$ cat config.mk
export PLATFORM = ihp-sg13g2
export DESIGN_NAME = mips_multicycle_control
export DESIGN_NICKNAME = d
export VERILOG_FILES = /design/src/rtl/mips_multicycle_control.sv
export SDC_FILE = /design/constraint.sdc
export NUM_CORES = 1
export LEC_CHECK = 0
export ABC_AREA = 1
export BUFFER_PORTS_ARGS = -buffer_cell sg13g2_buf_4
export CORE_AREA = 30 30 93 96
export CTS_CLUSTER_SIZE = 4
export DETAILED_ROUTE_END_ITERATION = 8
export DIE_AREA = 0 0 123 126
export SLEW_MARGIN = 10
export SYNTH_ARGS = -nofsm -noshare
export SYNTH_HDL_FRONTEND = slang
export SYNTH_SLANG_ARGS = --single-unit
$ cat constraint.sdc
create_clock -name clk -period 1.8 [get_ports clk]
set_clock_uncertainty 0.15 [all_clocks]
set_input_delay 0.09 -clock clk [delete_from_list [all_inputs] [get_ports clk]]
set_output_delay 0.09 -clock clk [all_outputs]
set_load 0.005 [all_outputs]
$ cat src/rtl/mips_multicycle_control.sv
// Sequenced multi-cycle controller for the mips CPU: one state register,
// Moore-decoded control outputs with memory-ready and branch-zero gating.
module mips_multicycle_control #(
    parameter bit MEM_HANDSHAKE = 1'b1,
    parameter bit SUPPORT_BNE   = 1'b1,
    parameter bit SUPPORT_ADDI  = 1'b1
) (
    input  logic       clk,
    input  logic       reset,
    input  logic [5:0] opcode,
    input  logic       zero,
    input  logic       mem_ready,
    output logic       pc_en,
    output logic       i_or_d,
    output logic       mem_read,
    output logic       mem_write,
    output logic       ir_write,
    output logic       reg_write,
    output logic [1:0] reg_dst,
    output logic [1:0] mem_to_reg,
    output logic       alu_src_a,
    output logic [1:0] alu_src_b,
    output logic [1:0] alu_op,
    output logic [1:0] pc_source,
    output logic       instr_done,
    output logic       illegal_op,
    output logic [3:0] state
);

    typedef enum logic [3:0] {
        FETCH     = 4'd0,
        DECODE    = 4'd1,
        MEM_ADDR  = 4'd2,
        MEM_READ  = 4'd3,
        MEM_WB    = 4'd4,
        MEM_WRITE = 4'd5,
        EXECUTE   = 4'd6,
        R_WB      = 4'd7,
        BRANCH    = 4'd8,
        JUMP      = 4'd9,
        ADDI_WB   = 4'd10
    } state_t;

    localparam logic [5:0] OP_RTYPE = 6'h00;
    localparam logic [5:0] OP_J     = 6'h02;
    localparam logic [5:0] OP_JAL   = 6'h03;
    localparam logic [5:0] OP_BEQ   = 6'h04;
    localparam logic [5:0] OP_BNE   = 6'h05;
    localparam logic [5:0] OP_ADDI  = 6'h08;
    localparam logic [5:0] OP_LW    = 6'h23;
    localparam logic [5:0] OP_SW    = 6'h2B;

    state_t cur;
    state_t nxt;
    logic   ready;
    logic   opcode_legal;

    // Without the handshake mem_ready never reaches the logic, so X on it cannot leak out.
    always_comb begin
        ready = 1'b1;
        if (MEM_HANDSHAKE)
            ready = mem_ready;
    end

    always_comb begin
        case (opcode)
            OP_RTYPE, OP_LW, OP_SW, OP_BEQ, OP_J, OP_JAL: opcode_legal = 1'b1;
            OP_BNE:  opcode_legal = SUPPORT_BNE;
            OP_ADDI: opcode_legal = SUPPORT_ADDI;
            default: opcode_legal = 1'b0;
        endcase
    end

    always_ff @(posedge clk) begin
        if (reset)
            cur <= FETCH;
        else
            cur <= nxt;
    end

    always_comb begin
        nxt        = FETCH;
        pc_en      = 1'b0;
        i_or_d     = 1'b0;
        mem_read   = 1'b0;
        mem_write  = 1'b0;
        ir_write   = 1'b0;
        reg_write  = 1'b0;
        reg_dst    = '0;
        mem_to_reg = '0;
        alu_src_a  = 1'b0;
        alu_src_b  = '0;
        alu_op     = '0;
        pc_source  = '0;
        instr_done = 1'b0;
        illegal_op = 1'b0;
        state      = '0;
        if (!reset) begin
            state = cur;
            case (cur)
                FETCH: begin
                    mem_read  = 1'b1;
                    alu_src_b = 2'b01;
                    ir_write  = ready;
                    pc_en     = ready;
                    nxt       = ready ? DECODE : FETCH;
                end
                DECODE: begin
                    alu_src_b = 2'b11;
                    if (!opcode_legal) begin
                        illegal_op = 1'b1;
                        nxt        = FETCH;
                    end else begin
                        case (opcode)
                            OP_RTYPE:              nxt = EXECUTE;
                            OP_LW, OP_SW, OP_ADDI: nxt = MEM_ADDR;
                            OP_BEQ, OP_BNE:        nxt = BRANCH;
                            OP_J, OP_JAL:          nxt = JUMP;
                            default:               nxt = FETCH;
                        endcase
                    end
                end
                MEM_ADDR: begin
                    alu_src_a = 1'b1;
                    alu_src_b = 2'b10;
                    case (opcode)
                        OP_LW:   nxt = MEM_READ;
                        OP_SW:   nxt = MEM_WRITE;
                        OP_ADDI: nxt = ADDI_WB;
                        default: nxt = FETCH;
                    endcase
                end
                MEM_READ: begin
                    mem_read = 1'b1;
                    i_or_d   = 1'b1;
                    nxt      = ready ? MEM_WB : MEM_READ;
                end
                MEM_WB: begin
                    reg_write  = 1'b1;
                    mem_to_reg = 2'b01;
                    instr_done = 1'b1;
                end
                MEM_WRITE: begin
                    mem_write  = 1'b1;
                    i_or_d     = 1'b1;
                    instr_done = ready;
                    nxt        = ready ? FETCH : MEM_WRITE;
                end
                EXECUTE: begin
                    alu_src_a = 1'b1;
                    alu_op    = 2'b10;
                    nxt       = R_WB;
                end
                R_WB: begin
                    reg_write  = 1'b1;
                    reg_dst    = 2'b01;
                    instr_done = 1'b1;
                end
                ADDI_WB: begin
                    reg_write  = 1'b1;
                    instr_done = 1'b1;
                end
                BRANCH: begin
                    alu_src_a  = 1'b1;
                    alu_op     = 2'b01;
                    pc_source  = 2'b01;
                    instr_done = 1'b1;
                    pc_en      = (opcode == OP_BNE) ? ~zero : zero;
                end
                JUMP: begin
                    pc_source  = 2'b10;
                    pc_en      = 1'b1;
                    instr_done = 1'b1;
                    if (opcode == OP_JAL) begin
                        reg_write  = 1'b1;
                        reg_dst    = 2'b10;
                        mem_to_reg = 2'b10;
                    end
                end
                default: nxt = FETCH;
            endcase
        end
    end

endmodule

==> flow_summary_export.csv, run 1 <==
group,metric,value,unit
run_status,status,"completed",
clock_tree,post-cts-setup-buffers,0,
pwr,power,235,uW
cells_and_area,antennaDiodeCount,0,
clock_tree,insertion_delay,0.14,ns
critical_path,required,1.56,ns
placement,hpwl,2890,um
synthesis,synth_comb_area_leader,"simple AND/OR/NAND/NOR gates",
routing,wl_metal4,8,um
sta,finalSetupViolCount,0,
routing,wl_metal2,1760,um
critical_path,worstPathMaxFanout,4,
synthesis,synthCells,105,
floorplan,taps,0,
critical_path,cp-start-kind,"flip-flop",
critical_path,crit_start,"cur[3]$_SDFF_PP0_",
routing,vias,717,
routing,metal3_wirelength,1430,um
critical_path,cp-end-kind,"primary output",
sta,drv_fanout,0,
clock_tree,numCtsBuffers,3,
synthesis,synthDominantCellAreaShare,18.2,%
sta,rsz0062_at_grt,"no",
hold_path,hp-class,"in2reg",
synthesis,syn_area_per_cell,10.3,um2
sta,period_share,69.4,%
routing,wl,3200,um
sta,clock.fmax,0.801,GHz
cells_and_area,nNetsFinal,153,
critical_path,criticalPathCategory,"reg2out",
synthesis,syn-cell-area,1080,um2
placement,dp.cells,138,
sta,hold_viol_final,0,
job,drv_cap,0,
pwr,peakVddDrop,0.000540,V
synthesis,netlist-cell-type-count,24,
cells_and_area,largest-register,"cur",
synthesis,yosys.cell_count.top_type,"nor2_1",
routing,drtAntennaViolNets,0,
sta,post-route-min-period,1.25,ns
floorplan,io_pins,33,
critical_path,worst_r2r_path_depth,6,
cells_and_area,drive_gt1_share,40.4,%
cells_and_area,largest_register_ffs,4,
clock_tree,root_buffer,"buf_2",
floorplan,num_rows,17,
global_route,grt_max_degree,8,
clock_tree,ctsHoldBuffers,0,
synthesis,ys.flop_type,"dfrbpq_1",
routing,route.detailed.drc,0,
critical_path,rr_startpoint,"cur[1]$_SDFF_PP0_",
placement,place_ws,0.650,ns
critical_path,r2r_slack,0.74,ns
sta,slew_violations,0,
floorplan,core,4010,um2
routing,drt_iter0_drc,46,
pwr,power_density,150,nW/um2
floorplan,die-height,126,um
synthesis,ys_seq_area_share,18.2,%
clock_tree,cts_tree,"built",
floorplan,die_x,123,um
clock_tree,cts_sinks,4,
routing,viasPerCell,5.09,
synthesis,yosys.area_share.simple,60.3,%
synthesis,synth_area_leaders,"dfrbpq_1, nor2_1, nand2_1, nand2_2, inv_1",
placement,port_buffers,32,
cells_and_area,final_cells,141,
global_route,grt_overflow,0,
sta,fin_tns_setup,0,ns
placement,gp_congestion,0.521,
clock_tree,cts_max_path_buffers,2,
sta,worst_pin_slew,0.281,ns
synthesis,synth_seq_cells,4,
floorplan,dieArea,15500,um2
floorplan,initial_core_util,26.9,%
cells_and_area,reg_top3,"cur (4)",
global_route,antenna_found_initial,0,
global_route,grt_pass1_vias,765,
routing,dr.pass1.iters,4,
critical_path,crit_end,"mem_to_reg[1]",
synthesis,ys_warn_count,1,
clock_tree,cts_resized,0,
critical_path,rr_endpoint,"cur[3]$_SDFF_PP0_",
synthesis,synth_compound_gate_area_share,9.76,%
sta,max_slew_margin,88.8,%
clock_tree,clk_pin_slew_worst_paths,0.03,ns
synthesis,synth.area.mux_share,0,%
clock_tree,cts_max_level,1,
global_route,grt_usage,2.81,%
routing,drt-wirelength-per-cell,22.7,um
global_route,grt_pass1_wl,4820,um
critical_path,arrival,1.01,ns
synthesis,yosys-top-cells-count,"nor2_1, nand2_1, inv_1",
cells_and_area,syn_to_final_growth,45.6,%
sta,setup_ws,0.551,ns
hold_path,min-delay-start,"opcode[3]",
pwr,p_leak,0.162,uW
synthesis,yosysTopAreaCell,"dfrbpq_1",
synthesis,synth_xor_area_share,0,%
sta,timing.hold.ws,0.0417,ns
-- cell families after synthesis --
family	after synthesis
compound gates	11
buf+inv	18
flops	4
other cells	1
simple gates	71
-- how the worst min path moves through the flow --
stage / to / slack (ns) / depth (start not counted)
final: cur[2]$_SDFF_PP0_ / 0.04 / 3
after global routing: cur[2]$_SDFF_PP0_ / 0.05 / 3
after CTS: cur[2]$_SDFF_PP0_ / 0.04 / 3
after detailed placement: cur[2]$_SDFF_PP0_ / 0.18 / 3
after global placement: cur[2]$_SDFF_PP0_ / 0.19 / 3
after floorplan: cur[2]$_SDFF_PP0_ / 0.08 / 2
-- cell type report --
type	instances	area, um2
fillers	273	2440
multi-input cells	82	755
repair buffers	33	472
flip-flops and latches	4	196
inverters	15	90.7
tie cells	4	29.0
clock buffers	3	27.2
-- worst max-delay path, cell delays in order, from the launching register on --
cell      delay, ns
dfrbpq_1       0.22
inv_1          0.08
nor3_2         0.11
nand2_2        0.09
nor2_2         0.09
nand3_1        0.11
inv_1          0.07
buf_4          0.10
-- layer usage --
metal / vias up / share of wire [%] / GRT usage (%)
Metal1: 403 / - / -
Metal2: 310 / 55 / 7.17
Metal3: 4 / 45 / 4.41
Metal4: 0 / 0.25 / 0
Metal5: - / 0 / 0
-- through the flow --
step / util (%) / instance area (um2)
2_1_floorplan: - / 1100
3_3_place_gp: 38.5 / 1540
3_5_place_dp: 38.5 / 1540
4_1_cts: 39.1 / 1570
5_1_grt: 39.1 / 1570
6_report: 39.1 / 1570
-- power breakdown --
| group | total [uW] | internal [uW] | switching, uW |
|---|---|---|---|
| clock | 55.2 | 32.5 | 22.6 |
| combinational | 55.6 | 28.8 | 26.8 |
| sequential | 124 | 122 | 1.80 |
-- cells in the final DEF (no fill, tap or decap), drive strengths merged --
| cell | instances |
|---|---|
| dfrbpq | 4 |
| nand2 | 24 |
| nor3 | 5 |
| nor2b | 4 |
| buf | 36 |
| tiehi | 4 |
| or2 | 2 |
| o21ai | 3 |
| nor2 | 21 |
| a21oi | 8 |
| nand3b | 1 |
| nor4 | 2 |
| inv | 15 |
| nand4 | 2 |
| nand3 | 7 |
| nand2b | 3 |
Note: power is estimated with default switching activity, not from simulation.
==> run 2, diff against run 1 <==
==> constraint.sdc (replaced) <==
create_clock -name clk -period 1.1 [get_ports clk]
set_clock_uncertainty 0.15 [all_clocks]
set_input_delay 0.055 -clock clk [delete_from_list [all_inputs] [get_ports clk]]
set_output_delay 0.055 -clock clk [all_outputs]
set_load 0.005 [all_outputs]
==> flow_summary_export.csv, run 2 (synthesis gave the netlist of run 1 again) <==
group,metric,value,unit
run_status,status,"finished with violations",
run_status,failed_checks,"negative setup slack",
floorplan,core,4010,um2
routing,drt-wirelength-per-cell,22.4,um
pwr,power,398,uW
pwr,power_density,227,nW/um2
critical_path,rr_endpoint,"cur[0]$_SDFF_PP0_",
critical_path,crit_chain,"inv_1, nor2_1, nand3_1, inv_1, a21oi_1, nand2_1, buf_4",
cells_and_area,drive_gt1_share,46.2,%
cells_and_area,antennaDiodeCount,0,
global_route,grt_pass1_vias,769,
cells_and_area,syn_to_final_growth,62.5,%
placement,postPlaceCellArea,1570,um2
routing,vias,795,
floorplan,die-height,126,um
sta,setup_ws,-0.0340,ns
cells_and_area,final_common_cell,"buf_4",
global_route,grt_pass1_wl,5220,um
cells_and_area,post-route-util,43.7,%
global_route,grt_max_degree,8,
clock_tree,numCtsBuffers,3,
global_route,grt_usage,3.00,%
critical_path,cp-end-kind,"primary output",
cells_and_area,final_cell_area,1750,um2
routing,wl,3490,um
critical_path,r2r_slack,-0.03,ns
cells_and_area,final_cells,156,
pwr,internal-power,309,uW
clock_tree,cts_max_path_buffers,2,
cells_and_area,largest-register,"cur",
critical_path,arrival,0.93,ns
clock_tree,clk_pin_slew_worst_paths,0.03,ns
critical_path,worst_r2r_path_depth,8,
critical_path,worstPathMaxFanout,3,
job,drv_cap,0,
sta,worst_pin_slew,0.261,ns
sta,fin_tns_setup,-0.165,ns
placement,hpwl,2900,um
hold_path,holdPathStages,3,
cells_and_area,reg_top3,"cur (4)",
clock_tree,cts_max_level,1,
cells_and_area,final_cell_mix,"buf_4, nor2_1, buf_1",
pwr,peakVddDrop,0.00155,V
clock_tree,cts_sinks,4,
routing,route.detailed.drc,0,
placement,gp_congestion,0.528,
floorplan,num_rows,17,
critical_path,rr_startpoint,"cur[3]$_SDFF_PP0_",
critical_path,criticalPathCategory,"reg2out",
critical_path,path_common_cell,"inv_1",
cells_and_area,largest_register_ffs,4,
cells_and_area,nNetsFinal,168,
critical_path,crit_end,"instr_done",
clock_tree,cts_tree,"built",
routing,viasPerCell,5.10,
sta,max_slew_margin,89.6,%
floorplan,taps,0,
clock_tree,insertion_delay,0.13,ns
sta,hold_viol_final,0,
sta,post-route-min-period,1.13,ns
floorplan,initial_core_util,26.9,%
pwr,combinationalPowerShare,26.5,%
pwr,switching_share,22.2,%
routing,drtAntennaViolNets,0,
critical_path,worst_path_largest_cell_delay,0.21,ns
critical_path,cp_slowest_cell,"dfrbpq_1",
critical_path,cp-start-kind,"flip-flop",
global_route,grt_overflow,0,
critical_path,required,0.89,ns
sta,period_share,103,%
placement,port_buffers,32,
clock_tree,ctsHoldBuffers,0,
pwr,switchingPower,88.4,uW
routing,drt_iter0_drc,38,
floorplan,die_x,123,um
floorplan,dieArea,15500,um2
clock_tree,root_buffer,"buf_2",
sta,rsz0062_at_grt,"yes",
floorplan,io_pins,33,
pwr,p_seq_share,51.5,%
pwr,clkPwrFrac,22.0,%
sta,slew_violations,0,
cells_and_area,fill_cells,288,
global_route,antenna_found_initial,0,
routing,dr.pass1.iters,4,
sta,clock.fmax,0.882,GHz
hold_path,hp-class,"in2reg",
placement,dp.cells,142,
sta,finalSetupViolCount,11,
critical_path,crit_start,"cur[2]$_SDFF_PP0_",
sta,drv_fanout,0,
pwr,p_leak,0.149,uW
[run 2: cell types whose count changed in the layout (fill, tap and decap cells not counted), sizes merged]
| cell | change |
|---|---|
| buf | +15 |
[run 2: metrics by stage]
stage / setup slack (ns) / hold WS [ns]
3_3_place_gp: 0.0522 / 0.156
2_1_floorplan: 0.155 / 0.0366
4_1_cts: -0.0389 / 0.0166
6_report: -0.0340 / 0.0163
3_5_place_dp: 0.0531 / 0.159
5_1_grt: -0.119 / 0.0193
[run 2: power groups by stage]
| stage | Sequential [uW] | Combinational, uW | Clock [uW] |
|---|---|---|---|
| 2_1_floorplan | 204 | 42.9 | 0 |
| 3_3_place_gp | 205 | 92.8 | 0 |
| 3_5_place_dp | 205 | 93.4 | 0 |
| 4_1_cts | 205 | 100 | 89.8 |
| 5_1_grt | 205 | 115 | 97.9 |
| 6_report | 205 | 105 | 87.5 |
[run 2: area by class of cell]
type,instances,area [um2],share of cell area (%)
multi-input combinational,82,791,45.2
timing repair buffer,48,602,34.4
sequential,4,201,11.5
inverter,15,99.8,5.70
tie,4,29.0,1.66
clock buffer,3,27.2,1.55
[run 2: layer usage]
metal	wire length (um)	global-route usage, %	vias to the layer above
Metal1	-	-	432
Metal2	1980	8.04	353
Metal5	0	0	-
Metal3	1490	4.43	10
Metal4	20	0	0
[run 2: worst max-delay path, delay by kind of cell (launching register included)]
kind	cells	cell delay, ns
flip-flops	1	0.21
AO/OA/AOI/OAI	1	0.06
AND/OR/NAND/NOR	3	0.30
buffers and inverters	3	0.22
[run 2: repair_timing]
| action | CTS | global route |
|---|---|---|
| pin swaps | 9 | 7 |
| setup buffers | 10 | 1 |
| resized for setup | 10 | 8 |
| endpoints found under the setup margin | 9 | 19 |
[run 2: how the worst min path moves through the flow]
stage,startpoint,to,slack [ns]
3_3_place_gp,opcode[3],cur[2]$_SDFF_PP0_,0.16
2_1_floorplan,opcode[0],mem_to_reg[1],0.04
3_5_place_dp,opcode[3],cur[2]$_SDFF_PP0_,0.16
6_report,opcode[3],cur[2]$_SDFF_PP0_,0.02
4_1_cts,opcode[3],cur[2]$_SDFF_PP0_,0.02
5_1_grt,opcode[3],cur[2]$_SDFF_PP0_,0.02
==> run 3, diff against run 2 <==
--- a/config.mk
+++ b/config.mk
@@ -11,6 +11,7 @@
 export CTS_CLUSTER_SIZE = 4
 export DETAILED_ROUTE_END_ITERATION = 8
 export DIE_AREA = 0 0 123 126
+export SETUP_SLACK_MARGIN = 0.15
 export SLEW_MARGIN = 10
 export SYNTH_ARGS = -nofsm -noshare
 export SYNTH_HDL_FRONTEND = slang
==> flow_summary_export.csv, run 3 (synthesis gave the netlist of run 1 again) <==
group,metric,value,unit
critical_path,criticalPathCategory,"reg2reg",
cells_and_area,final_common_cell,"buf_4",
global_route,antenna_found_initial,0,
cells_and_area,syn_to_final_growth,73.1,%
placement,dp.cells,142,
clock_tree,cts_tree,"built",
pwr,internal-power,315,uW
cells_and_area,antennaDiodeCount,0,
clock_tree,cts_sinks,4,
global_route,grt_pass1_vias,796,
cells_and_area,register_area,203,um2
floorplan,core,4010,um2
routing,dr.pass1.iters,4,
run_status,status,"finished with violations",
critical_path,cp-start-kind,"flip-flop",
floorplan,initial_core_util,26.9,%
pwr,switching_share,21.9,%
cells_and_area,multiInputGateArea,802,um2
floorplan,die_x,123,um
critical_path,cp-end-kind,"flip-flop",
placement,place_ws,0.0531,ns
sta,post-route-min-period,1.14,ns
routing,wl_metal4,44,um
pwr,peakVddDrop,0.00171,V
sta,timing.hold.ws,0.0260,ns
sta,clock.fmax,0.881,GHz
floorplan,io_pins,33,
global_route,grt_pass1_wl,5450,um
cells_and_area,nNetsFinal,176,
global_route,grt_max_degree,8,
routing,top_layer,"Metal4",
floorplan,taps,0,
routing,viasPerCell,5.09,
floorplan,num_rows,17,
cells_and_area,final_cell_mix,"buf_4, buf_1, nor2_1, nand2_1, nand2_2",
clock_tree,cts_max_level,1,
routing,drt_iter0_drc,46,
hold_path,hp-class,"in2reg",
routing,metal3_wirelength,1480,um
pwr,p_leak,0.142,uW
sta,max_slew_margin,89.6,%
sta,slew_violations,0,
cells_and_area,final_cells,164,
pwr,power_density,216,nW/um2
cells_and_area,drive_gt1_share,48.8,%
routing,drt-wirelength-per-cell,22.5,um
job,drv_cap,0,
floorplan,die-height,126,um
sta,rsz0062_at_grt,"yes",
sta,hold_viol_final,0,
pwr,switchingPower,88.6,uW
placement,port_buffers,32,
routing,drtAntennaViolNets,0,
run_status,failed_checks,"negative setup slack",
sta,drv_fanout,0,
cells_and_area,largest_register_ffs,4,
clock_tree,numCtsBuffers,3,
pwr,p_seq_share,50.9,%
cells_and_area,fill_cells,293,
placement,hpwl,2900,um
global_route,grt_usage,3.14,%
cells_and_area,reg_top3,"cur (4)",
pwr,power,404,uW
routing,wl_metal2,2160,um
cells_and_area,largest-register,"cur",
global_route,grt_overflow,0,
routing,wl,3690,um
pwr,combinationalPowerShare,28.4,%
clock_tree,ctsHoldBuffers,0,
routing,route.detailed.drc,0,
placement,gp_congestion,0.528,
critical_path,required,0.96,ns
critical_path,worstPathMaxFanout,5,
pwr,clkPwrFrac,20.8,%
clock_tree,root_buffer,"buf_2",
sta,worst_pin_slew,0.261,ns
routing,vias,835,
clock_tree,insertion_delay,0.13,ns
sta,setup_ws,-0.0351,ns
cells_and_area,post-route-util,46.5,%
critical_path,arrival,0.99,ns
clock_tree,cts_max_path_buffers,2,
sta,period_share,103,%
floorplan,dieArea,15500,um2
sta,finalSetupViolCount,7,
clock_tree,clk_pin_slew_worst_paths,0.03,ns
==> run 3: path summary, 6_finish.rpt <==
path | startpoint | to | slack [ns] | cells after the start
setup / recovery | cur[3]$_SDFF_PP0_ | cur[1]$_SDFF_PP0_ | -0.04 | 9
hold / removal | opcode[3] | cur[2]$_SDFF_PP0_ | 0.03 | 3
setup reg to reg | cur[3]$_SDFF_PP0_ | cur[1]$_SDFF_PP0_ | -0.04 | 9
hold reg to reg | cur[1]$_SDFF_PP0_ | cur[3]$_SDFF_PP0_ | 0.37 | 5
==> run 3: metal layers <==
layer	vias up	global-route usage [%]
Metal2	374	8.54
Metal5	-	0
Metal3	10	4.52
Metal4	0	0
Metal1	451	-
==> run 3: through the flow <==
step	cell area [um2]	TNS, ns
floorplan	1100	0
global placement	1570	0
detailed placement	1570	0
CTS	1800	-0.192
global route	1870	-1.20
finish	1870	-0.179
==> run 3: what timing repair did <==
action,in CTS,in global routing
endpoints found under the setup margin,23,23
pin swaps,10,10
gates resized for setup,19,11
setup buffers,16,3
hold endpoints to repair,0,0
==> run 3: worst max-delay path: stages (launching register included) <==
cell and delay [ns]:
dfrbpq_2 0.20, nor2_2 0.10, buf_1 0.10, nand2_2 0.09
buf_1 0.09, buf_1 0.07, buf_2 0.08, nand2_2 0.03
nand2_2 0.05, a21oi_2 0.05
==> run 3: cell type report <==
| class | count | share of cell area (%) |
|---|---|---|
| Clock buffer | 3 | 1.46 |
| Inverter | 15 | 5.54 |
| Multi-Input combinational cell | 82 | 43.0 |
| Sequential cell | 4 | 10.9 |
| Tie cell | 4 | 1.56 |
| Timing Repair Buffer | 56 | 37.5 |
==> run 3: power groups by stage <==
stage	logic, uW	clock network [uW]	registers [uW]
6_report	114	83.8	205
5_1_grt	124	93.5	205
4_1_cts	108	89.8	205
3_5_place_dp	93.4	0	205
3_3_place_gp	92.8	0	205
2_1_floorplan	42.9	0	204
